==> config.mk <==
export PLATFORM = ihp-sg13g2
export DESIGN_NAME = control_unit
export DESIGN_NICKNAME = d
export VERILOG_FILES = /design/src/rtl/control_unit.sv
export SDC_FILE = /design/constraint.sdc
export NUM_CORES = 1
export LEC_CHECK = 0
export ABC_CLOCK_PERIOD_IN_PS = 3200
export BUFFER_PORTS_ARGS = -buffer_cell sg13g2_buf_2
export CAP_MARGIN = 20
export CORE_UTILIZATION = 60
export CTS_CLUSTER_SIZE = 4
export DETAILED_ROUTE_END_ITERATION = 6
export PLACE_DENSITY = 0.88
export SYNTH_ARGS = -nofsm -noshare
export SYNTH_HDL_FRONTEND = slang
export SYNTH_SLANG_ARGS = --single-unit
==> constraint.sdc <==
create_clock -name clk -period 3.2 [get_ports clk]
set_clock_uncertainty 0.1 [all_clocks]
set_input_delay 0.64 -clock clk [delete_from_list [all_inputs] [get_ports clk]]
set_output_delay 0.64 -clock clk [all_outputs]
set_load 0.05 [all_outputs]
==> src/rtl/control_unit.sv <==
// Instruction sequencer for the 6-instruction processor: PC, IR and the
// fetch/decode/execute FSM. Define CU_HALT_EN to make op 1111 a HALT.
module control_unit #(
    parameter int PC_WIDTH = 16,
    parameter int REGBITS  = 4
) (
    input  logic                clk,
    input  logic                rst_n,
    output logic [PC_WIDTH-1:0] i_addr,
    output logic                i_rd,
    input  logic [15:0]         i_data,
    output logic [7:0]          d_addr,
    output logic                d_rd,
    output logic                d_wr,
    output logic [7:0]          rf_w_data,
    output logic [REGBITS-1:0]  rf_w_addr,
    output logic [REGBITS-1:0]  rf_rp_addr,
    output logic [REGBITS-1:0]  rf_rq_addr,
    output logic                rf_w_wr,
    output logic                rf_rp_rd,
    output logic                rf_rq_rd,
    output logic [1:0]          rf_s,
    output logic [1:0]          alu_s,
    input  logic                rf_rp_zero
`ifdef CU_HALT_EN
    ,
    output logic                halted
`endif
);

    typedef enum logic [3:0] {
        INIT, FETCH, DECODE, LOAD, STORE, ADD, LDC, SUB, JMPZ, JMPZ_TAKEN
`ifdef CU_HALT_EN
        , HALT
`endif
    } state_t;

    state_t                state, next;
    logic [PC_WIDTH-1:0]   pc;
    logic [15:0]           ir;

    logic [3:0]            op;
    logic [REGBITS-1:0]    ra, rb, rc;
    logic [7:0]            imm;
    logic [PC_WIDTH-1:0]   offset;

    assign op     = ir[15:12];
    assign ra     = ir[11:8];
    assign rb     = ir[7:4];
    assign rc     = ir[3:0];
    assign imm    = ir[7:0];
    assign offset = {{(PC_WIDTH-8){imm[7]}}, imm};
    assign i_addr = pc;

    always_ff @(posedge clk or negedge rst_n) begin
        if (!rst_n) begin
            state <= INIT;
            pc    <= '0;
            ir    <= '0;
        end else begin
            state <= next;
            case (state)
                INIT:       pc <= '0;
                FETCH: begin
                    ir <= i_data;
                    pc <= pc + PC_WIDTH'(1);
                end
                // PC already points past the jump, so undo that increment
                JMPZ_TAKEN: pc <= pc + offset - PC_WIDTH'(1);
                default: ;
            endcase
        end
    end

    always_comb begin
        next       = state;
        i_rd       = 1'b0;
        d_addr     = '0;
        d_rd       = 1'b0;
        d_wr       = 1'b0;
        rf_w_data  = '0;
        rf_w_addr  = '0;
        rf_rp_addr = '0;
        rf_rq_addr = '0;
        rf_w_wr    = 1'b0;
        rf_rp_rd   = 1'b0;
        rf_rq_rd   = 1'b0;
        rf_s       = 2'b00;
        alu_s      = 2'b00;
`ifdef CU_HALT_EN
        halted     = 1'b0;
`endif
        case (state)
            INIT:   next = FETCH;
            FETCH: begin
                i_rd = 1'b1;
                next = DECODE;
            end
            DECODE: begin
                case (op)
                    4'h0:    next = LOAD;
                    4'h1:    next = STORE;
                    4'h2:    next = ADD;
                    4'h3:    next = LDC;
                    4'h4:    next = SUB;
                    4'h5:    next = JMPZ;
`ifdef CU_HALT_EN
                    4'hF:    next = HALT;
`endif
                    default: next = FETCH;
                endcase
            end
            LOAD: begin
                d_addr    = imm;
                d_rd      = 1'b1;
                rf_s      = 2'b01;
                rf_w_addr = ra;
                rf_w_wr   = 1'b1;
                next      = FETCH;
            end
            STORE: begin
                d_addr     = imm;
                d_wr       = 1'b1;
                rf_rp_addr = ra;
                rf_rp_rd   = 1'b1;
                next       = FETCH;
            end
            ADD, SUB: begin
                rf_rp_addr = rb;
                rf_rq_addr = rc;
                rf_rp_rd   = 1'b1;
                rf_rq_rd   = 1'b1;
                alu_s      = (state == ADD) ? 2'b01 : 2'b10;
                rf_w_addr  = ra;
                rf_w_wr    = 1'b1;
                next       = FETCH;
            end
            LDC: begin
                rf_w_data = imm;
                rf_s      = 2'b10;
                rf_w_addr = ra;
                rf_w_wr   = 1'b1;
                next      = FETCH;
            end
            JMPZ: begin
                rf_rp_addr = ra;
                rf_rp_rd   = 1'b1;
                next       = rf_rp_zero ? JMPZ_TAKEN : FETCH;
            end
            JMPZ_TAKEN: next = FETCH;
`ifdef CU_HALT_EN
            HALT: begin
                halted = 1'b1;
                next   = HALT;
            end
`endif
            default: next = INIT;
        endcase
    end

endmodule

==> results.json, run 1 <==
{
  "instances_no_fill": 458,
  "p_comb_share_pct": 54.7,
  "max_slew_margin_pct": 73.95,
  "cap_violations": 0,
  "root_buffer": "buf_4",
  "core_um2": 7929,
  "cp.buffers_inverters": 1,
  "htree_levels": 3,
  "syn_to_final_growth_pct": 15.90,
  "crit_arrival_ns": 2.25,
  "p_leak_nw": 165.8,
  "wire_per_inst_um": 24.31,
  "cp-end-kind": "flip-flop",
  "power_density_nw_per_um2": 450.2,
  "startpoint_type": "flip-flop",
  "yosys.area.top_type": "dfrbpq_1",
  "synth_comb_area_leader": "simple AND/OR/NAND/NOR gates",
  "layout_commonest_cell": "buf_2",
  "drv_fanout": 0,
  "cp.depth": 10,
  "io_buffers": 72,
  "syn_area_per_cell_um2": 13.78,
  "power.share.clock_pct": 8.0,
  "yosys.area_share.xor_xnor_pct": 7.213,
  "fmax_mhz": 443.7,
  "synth.top_cell.area_share_pct": 35.06,
  "grt_pass1_vias": 2891,
  "grt_start_max_net_pins": 9,
  "synth_compound_area_share_pct": 16.83,
  "chipHeight_um": 126.6,
  "vias": 2940,
  "n_tap_cell": 0,
  "cts_buffer_depth": 2,
  "status": "complete, no violations",
  "antenna_found_initial": 0,
  "grt_pass1_wl_um": 17860,
  "nets": 475,
  "synth_seq_cells": 36,
  "critical-path-slowest-cell": "o21ai_1",
  "ctsResizeCount": 0,
  "num_antenna_cells": 0,
  "wl_um": 11130,
  "place_congestion": 0.5936,
  "yosysSeqAreaShare_pct": 35.06,
  "drtPass1Iterations": 5,
  "initial_utilization_pct": 63.46,
  "hold_class": "flip-flop to flip-flop",
  "post-cts-setup-buffers": 0,
  "ys_warn_count": 1,
  "clkTransAtPathRegs_ns": 0.04,
  "hold_buffers": 0,
  "cp_cell_sequence": "buf_1 > nor4_1 > nor2_1 > a221oi_1 > nor4_2 > o21ai_1 > a22oi_1 > nor4_1 > o21ai_1 > a22oi_1",
  "r2r_slack_ns": 0.95,
  "numCtsBuffers": 9,
  "synth_area_leaders": "dfrbpq_1, o21ai_1, nor2_1, xnor2_1, nand2_1",
  "synthSimpleGateAreaFrac_pct": 28.78,
  "reg2reg_from": "i_addr[0]",
  "synth_cells": 365,
  "cts_tree": "built",
  "critical_path_required_ns": 3.20,
  "drt_iter0_drc": 197,
  "crit_type": "flip-flop to flip-flop",
  "dieArea_um2": 16020,
  "fp.dieW_um": 126.6,
  "slowest_delay_ns": 0.35,
  "clk_latency_ns": 0.22,
  "cts.sinks": 36,
  "cp_top_family": "compound AO/OA/AOI/OAI gates",
  "crit_end": "i_addr[11]",
  "layout_common_cells": "buf_2, nor2_1, dfrbpq_1, nand2_1, o21ai_1",
  "syn_nets": 384,
  "drc_errors": 0,
  "hold_viol": 0,
  "cp_max_fo": 8,
  "pwr-share-seq_pct": 37.3,
  "synth_area_um2": 5031,
  "hpwl_um": 8952,
  "io_pins": 73,
  "power_switching_mw": 1.164,
  "period_minus_slack_ns": 2.254,
  "netlist-cell-type-count": 34,
  "r2r-end": "i_addr[11]",
  "ys.flop_type": "dfrbpq_1",
  "p_int_mw": 1.461,
  "worstMarginPinSlew_ns": 0.6533,
  "overflow": 0,
  "postRouteAntennaNets": 0,
  "gr-usage-all-layers_pct": 9.779,
  "vdd_drop_max_mv": 7.625,
  "fin_crit_sh_pct": 70.44,
  "crit_path_start": "i_addr[0]",
  "worst_r2r_path_depth": 10,
  "layout-drive-gt1-share_pct": 19.43,
  "rows": 23,
  "placed_cells": 445,
  "setup-violations-final": 0,
  "maxSlewViolCount": 0,
  "viasPerCell": 6.419,
  "synth_mux_area_share_pct": 5.843,
  "sw_frac_of_total_pct": 44.35,
  "hold_path_depth": 1,
  "setup_tns_ns": 0,
  "rsz0062_at_grt": "false"
}
## power groups by stage
| stage | combinational, mW | sequential (mW) | clock (mW) |
|---|---|---|---|
| floorplan | 1.07 | 0.996 | 0 |
| global placement | 1.38 | 0.976 | 0 |
| detailed placement | 1.41 | 0.983 | 0 |
| CTS | 1.42 | 0.976 | 0.216 |
| global route | 1.56 | 1.00 | 0.237 |
| finish | 1.44 | 0.978 | 0.211 |
## cell type report
cell class                      count  area, um^2
Inverter                           19       105.2
Clock buffer                        9       130.6
Multi-Input combinational cell    290        2952
Clock inverter                      4       21.77
Fill cell                         377        2097
Sequential cell                    36        1764
Timing Repair Buffer              100       858.2
## how the worst min path moves through the flow
stage,start,endpoint,slack [ns]
after floorplan,ir[12],state[3],0.21
after global placement,ir[12],state[3],0.22
after detailed placement,ir[8],ir[8],0.23
after CTS,ir[8],ir[8],0.24
after global routing,ir[9],ir[9],0.25
final,ir[11],ir[11],0.24
## per-stage QoR
stage | worst slack, ns | total power [mW] | utilization, % | hold WS, ns | area [um^2]
finish | 0.9461 | 2.625 | 73.55 | 0.2352 | 5831
detailed placement | 1.049 | 2.395 | 71.62 | 0.2255 | 5679
global route | 0.8204 | 2.797 | 73.55 | 0.2474 | 5831
global placement | 1.174 | 2.359 | 71.62 | 0.2224 | 5679
floorplan | 0.8625 | 2.065 | - | 0.2058 | 5031
CTS | 1.003 | 2.611 | 73.55 | 0.2360 | 5831
## layer usage
layer	track usage, %	up-vias	wire [um]
Metal1	-	1479	-
Metal2	21.82	1345	4866
Metal3	17.28	112	5615
Metal4	0.5343	4	617
Metal5	0	-	36
## synth_stat cells (4+ instances only)
cell / n
or2_1: 5
inv_1: 18
a21o_1: 6
nor3_1: 18
o21ai_1: 32
nand3_1: 12
nor2_1: 38
dfrbpq_1: 36
a22oi_1: 15
xor2_1: 6
nand2_1: 35
xnor2_1: 19
buf_4: 4
nor4_1: 8
nor2b_1: 4
buf_1: 12
and2_1: 25
mux2_1: 14
a221oi_1: 4
a21oi_1: 27
## cells by family after synthesis
group	after synthesis
simple gates	164
xor+xnor	25
compound gates	85
flops	36
buf+inv	39
mux	16
## sequential cells by signal, summed over array words and instances (netlist names)
register,cells
state,4
i_addr,16
ir,16
(Power assumes the default switching activity.)
==> run 2: changes to the inputs <==
==> config.mk (replaced) <==
export PLATFORM = ihp-sg13g2
export DESIGN_NAME = control_unit
export DESIGN_NICKNAME = d
export VERILOG_FILES = /design/src/rtl/control_unit.sv
export SDC_FILE = /design/constraint.sdc
export NUM_CORES = 1
export LEC_CHECK = 0
export ABC_CLOCK_PERIOD_IN_PS = 2100
export BUFFER_PORTS_ARGS = -buffer_cell sg13g2_buf_2
export CAP_MARGIN = 20
export CORE_UTILIZATION = 56
export CTS_CLUSTER_SIZE = 4
export DETAILED_ROUTE_END_ITERATION = 6
export PLACE_DENSITY = 0.83
export SYNTH_ARGS = -nofsm -noshare
export SYNTH_HDL_FRONTEND = slang
export SYNTH_SLANG_ARGS = --single-unit
==> constraint.sdc (replaced) <==
create_clock -name clk -period 2.1 [get_ports clk]
set_clock_uncertainty 0.1 [all_clocks]
set_input_delay 0.42 -clock clk [delete_from_list [all_inputs] [get_ports clk]]
set_output_delay 0.42 -clock clk [all_outputs]
set_load 0.05 [all_outputs]
==> run 2 against run 1 <==
Against the previous run: via count barely moved; maximum frequency increased by 16%; cell count up 2.2%; hold slack got worse by 0.0031 ns; sequential share of layout area is 0.45 points lower; cell area increased by 1.5%; wire length up 1.4%; core utilization fell by 4.2 points; global-route usage fell by 0.51 points.
==> results.json, run 2 (synthesis results as in run 1) <==
{
  "reg2reg_from": "i_addr[2]",
  "crit_end": "i_addr[15]",
  "drv_fanout": 0,
  "hold_class": "flip-flop to flip-flop",
  "instances_no_fill": 468,
  "setup_tns_ns": 0,
  "final_util_pct": 69.35,
  "cp_cell_sequence": "xor2_1 > buf_2 > nand2_1 > a21oi_1 > nor4_2 > o21ai_1 > buf_2 > nor4_2 > mux2_2 > o21ai_1 > nand2b_1",
  "dieArea_um2": 16840,
  "rows": 24,
  "critical-path-slowest-cell": "dfrbpq_1",
  "cp_max_fo": 7,
  "initial_utilization_pct": 58.95,
  "post-place-ws_ns": 0.08329,
  "grt_use_metal2_pct": 20.98,
  "place_congestion": 0.6108,
  "wl_um": 11290,
  "fp.dieW_um": 129.8,
  "design_area_um2": 5919,
  "placed_cells": 451,
  "core_um2": 8535,
  "fmax_mhz": 514.7,
  "worstMarginPinSlew_ns": 0.2988,
  "fin_crit_sh_pct": 92.51,
  "period_minus_slack_ns": 1.943,
  "rsz0062_at_grt": "false",
  "dpl_cell_area_um2": 5730,
  "drt_iter0_drc": 256,
  "critical_path_required_ns": 2.12,
  "startpoint_type": "flip-flop",
  "maxSlewViolCount": 0,
  "antenna_found_initial": 0,
  "drtPass1Iterations": 4,
  "grt_start_max_net_pins": 9,
  "crit_type": "flip-flop to flip-flop",
  "crit_path_start": "i_addr[2]",
  "cp-end-kind": "flip-flop",
  "vias": 2938,
  "numCtsBuffers": 9,
  "cap_violations": 0,
  "grtUsagemetal4_pct": 0.2478,
  "layout_common_cells": "buf_2, nor2_1, dfrbpq_1, nand2_1, buf_1",
  "worst_r2r_path_depth": 11,
  "grt_use_metal3_pct": 16.36,
  "hold_viol": 0,
  "io_pins": 73,
  "clkTransAtPathRegs_ns": 0.04,
  "slowest_delay_ns": 0.24,
  "crit_arrival_ns": 1.96,
  "power_density_nw_per_um2": 686.9,
  "nets": 485,
  "clk_latency_ns": 0.23,
  "cp_top_family": "simple AND/OR/NAND/NOR gates",
  "syn_to_final_growth_pct": 17.63,
  "chipHeight_um": 129.8,
  "r2r_slack_ns": 0.16,
  "postRouteAntennaNets": 0,
  "grt_pass1_wl_um": 18040,
  "setup-violations-final": 0,
  "fin_ws_ns": 0.1573,
  "status": "complete, no violations",
  "overflow": 0,
  "layout_commonest_cell": "buf_2",
  "viasPerCell": 6.278,
  "vdd_drop_max_mv": 6.500,
  "p_leak_nw": 196.9,
  "grt-busiest-layer": "Metal2",
  "layout-drive-gt1-share_pct": 19.87,
  "hpwl_um": 9093,
  "n_tap_cell": 0,
  "gr-usage-all-layers_pct": 9.265,
  "cp.buffers_inverters": 2,
  "io_buffers": 72,
  "r2r-end": "i_addr[15]",
  "root_buffer": "buf_4",
  "wire_per_inst_um": 24.13,
  "cts_tree": "built",
  "cts_buffer_depth": 2,
  "max_slew_margin_pct": 88.08,
  "grt_pass1_vias": 2939,
  "cts.sinks": 36,
  "htree_levels": 3,
  "num_antenna_cells": 0,
  "hold_buffers": 0,
  "cp.depth": 11,
  "drc_errors": 0
}
-- run 2: final cells by class --
type | instances | area, um^2
fill | 435 | 2616
timing repair buffer | 110 | 934.4
clock buffer | 9 | 130.6
clock inverter | 4 | 21.77
multi-input combinational | 290 | 2963
inverter | 19 | 105.2
sequential | 36 | 1764
-- run 2: how the worst min path moves through the flow --
stage / from / to / slack, ns / depth (start not counted)
2_1_floorplan: ir[12] / state[3] / 0.21 / 2
3_3_place_gp: ir[15] / ir[15] / 0.22 / 1
3_5_place_dp: ir[9] / ir[9] / 0.22 / 1
4_1_cts: i_data[7] / ir[7] / 0.23 / 3
5_1_grt: i_data[7] / ir[7] / 0.23 / 3
6_report: ir[15] / ir[15] / 0.23 / 1
-- run 2: repair_timing --
action	CTS	global route
resized for setup	0	1
setup endpoints to repair	0	8
setup buffers	0	4
-- run 2: stage by stage --
step,total power [mW],hold slack [ns]
floorplan,3.148,0.2058
global placement,3.629,0.2199
detailed placement,3.676,0.2240
CTS,4.013,0.2325
global route,4.333,0.2319
finish,4.065,0.2320
-- run 2: metal layers --
layer   vias up  part of all wire, %  wire (um)
Metal3       95                   50       5694
Metal2     1347                   45       5035
Metal1     1496                    -          -
Metal5        -                    0          0
Metal4        0                  5.0        564
-- run 2: power by group --
group / switching (mW) / internal [mW]
combinational: 1.42 / 0.830
sequential: 0.211 / 1.28
clock: 0.166 / 0.163
==> run 3: changes to the inputs <==
--- a/config.mk
+++ b/config.mk
@@ -5,7 +5,7 @@
 export SDC_FILE = /design/constraint.sdc
 export NUM_CORES = 1
 export LEC_CHECK = 0
-export ABC_CLOCK_PERIOD_IN_PS = 2100
+export ABC_CLOCK_PERIOD_IN_PS = 1800
 export BUFFER_PORTS_ARGS = -buffer_cell sg13g2_buf_2
 export CAP_MARGIN = 20
 export CORE_UTILIZATION = 56
==> constraint.sdc (replaced) <==
create_clock -name clk -period 1.8 [get_ports clk]
set_clock_uncertainty 0.1 [all_clocks]
set_input_delay 0.36 -clock clk [delete_from_list [all_inputs] [get_ports clk]]
set_output_delay 0.36 -clock clk [all_outputs]
set_load 0.05 [all_outputs]
==> run 3 against run 2 <==
Against the previous run: the run now ends with setup timing unresolved; sequential share of layout area decreased by 1.3 points; critical endpoint unchanged; register-to-register slack worse by 0.16 ns; combinational power grew 28%; global-route usage increased by 0.28 points; critical path type unchanged; hold slack lost 0.047 ns; highest routed layer is now Metal5; largest power group unchanged.
==> results.json, run 3 (synthesis results as in run 1) <==
{
  "cts_buffer_depth": 2,
  "cts.sinks": 36,
  "grt_pass1_vias": 2919,
  "wire_per_inst_um": 24.97,
  "power_switching_mw": 2.233,
  "syn_to_final_growth_pct": 23.62,
  "design_area_um2": 6220,
  "drt_iter0_drc": 351,
  "p_comb_share_pct": 57.4,
  "grt_pass1_wl_um": 18400,
  "routed-wl-metal3_um": 6069,
  "fmax_mhz": 554.7,
  "critical_path_required_ns": 1.81,
  "hold_path_depth": 3,
  "rsz0062_at_grt": "true",
  "period_minus_slack_ns": 1.803,
  "route.metal4.wl_um": 747,
  "vias": 3156,
  "n_tap_cell": 0,
  "startpoint_type": "flip-flop",
  "cp_max_fo": 7,
  "hold_class": "input port to flip-flop",
  "wl_um": 12360,
  "layout_commonest_cell": "buf_2",
  "drc_errors": 0,
  "max_slew_margin_pct": 88.04,
  "initial_utilization_pct": 58.95,
  "overflow": 0,
  "htree_levels": 3,
  "place_congestion": 0.6033,
  "r2r_slack_ns": -0.003,
  "gr-usage-all-layers_pct": 9.543,
  "setup_tns_ns": -0.002872,
  "crit_arrival_ns": 1.82,
  "failed_checks": "setup timing",
  "clkTransAtPathRegs_ns": 0.05,
  "fp.dieW_um": 129.8,
  "grt_start_max_net_pins": 9,
  "reg2reg_from": "i_addr[2]",
  "r2r-end": "i_addr[15]",
  "chipHeight_um": 129.8,
  "num_antenna_cells": 0,
  "worst_r2r_path_depth": 11,
  "wl_metal2_um": 5541,
  "postRouteAntennaNets": 0,
  "final_util_pct": 72.87,
  "io_pins": 73,
  "dieArea_um2": 16840,
  "antenna_found_initial": 0,
  "viasPerCell": 6.376,
  "pwr-share-seq_pct": 34.4,
  "drtPass1Iterations": 4,
  "rows": 24,
  "hold_viol": 0,
  "fin_total_pwr_mw": 5.031,
  "layout_common_cells": "buf_2, buf_1, nor2_1, nand2_1, o21ai_1",
  "hold_slack_ns": 0.1855,
  "setup-violations-final": 1,
  "nFillCells": 420,
  "power_density_nw_per_um2": 808.8,
  "worstMarginPinSlew_ns": 0.2998,
  "p_int_mw": 2.798,
  "power.share.clock_pct": 8.1,
  "crit_type": "flip-flop to flip-flop",
  "io_buffers": 72,
  "hpwl_um": 9637,
  "cts_tree": "built",
  "drv_fanout": 0,
  "core_um2": 8535,
  "sw_frac_of_total_pct": 44.38,
  "min_from": "i_data[7]",
  "numCtsBuffers": 9,
  "cp-end-kind": "flip-flop",
  "dpl_cell_area_um2": 5877,
  "cap_violations": 0,
  "fin_crit_sh_pct": 100.2,
  "nets": 509,
  "vdd_drop_max_mv": 17.18,
  "clk_latency_ns": 0.23,
  "p_leak_nw": 179.8,
  "layout-drive-gt1-share_pct": 24.85,
  "holdPathEnd": "ir[7]",
  "status": "finished, violations left",
  "root_buffer": "buf_4",
  "hold_buffers": 0,
  "fin_ws_ns": -0.002872,
  "maxSlewViolCount": 0
}
## run 3: stage by stage
| stage | cells | worst slack (ns) |
|---|---|---|
| global placement | 469 | 0.08413 |
| global route | 495 | -0.09856 |
| finish | 495 | -0.002872 |
| CTS | 485 | 0.01446 |
| floorplan | 365 | -0.003361 |
| detailed placement | 469 | 0.03657 |
## run 3: how the worst max path moves through the flow
| stage | end | cells past startpoint | startpoint | slack [ns] |
|---|---|---|---|---|
| CTS | i_addr[13] | 11 | i_addr[3] | 0.01 |
| floorplan | d_addr[0] | 6 | state[2] | -0.003 |
| global placement | i_addr[15] | 10 | i_addr[1] | 0.08 |
| global route | i_addr[15] | 11 | i_addr[2] | -0.1 |
| detailed placement | i_addr[13] | 11 | i_addr[3] | 0.04 |
| finish | i_addr[15] | 11 | i_addr[2] | -0.003 |
## run 3: layer usage
metal,share of wire [%],global-route usage (%),vias to the layer above
Metal5,0.024,0,-
Metal4,6.0,0.08260,2
Metal3,49,16.36,151
Metal2,45,22.44,1455
Metal1,-,-,1548
## run 3: critical path, stage by stage, from the launching register on
cell and delay [ns]:
dfrbpq_2 0.20, xor2_1 0.14, o21ai_1 0.16, buf_1 0.12, a21oi_2 0.06, nor4_2 0.11, o21ai_1 0.10, buf_4 0.11
nor4_2 0.20, mux2_2 0.22, o21ai_1 0.08, nand2b_1 0.09
## run 3: area by class of cell
class / instances / area [um^2] / share of cell area, %
Timing Repair Buffer: 134 / 1132 / 18.20
Sequential cell: 36 / 1774 / 28.53
Clock buffer: 12 / 152.4 / 2.450
Multi-Input combinational cell: 290 / 3030 / 48.72
Inverter: 19 / 108.9 / 1.750
Clock inverter: 4 / 21.77 / 0.3501
## run 3: repair_timing
item / CTS / global route
endpoints found under the setup margin: 5 / 31
hold endpoints to repair: 0 / 0
pin swaps: 0 / 10
cloned: 0 / 0
gates resized for setup: 1 / 25
setup buffers: 0 / 10
## run 3: power groups by stage
stage                     combinational [mW]  sequential [mW]  clock [mW]
final                                   2.89             1.73       0.410
after CTS                               2.70             1.71       0.420
after floorplan                         1.90             1.78           0
after detailed placement                2.69             1.72           0
after global placement                  2.63             1.71           0
after global routing                    3.11             1.76       0.459
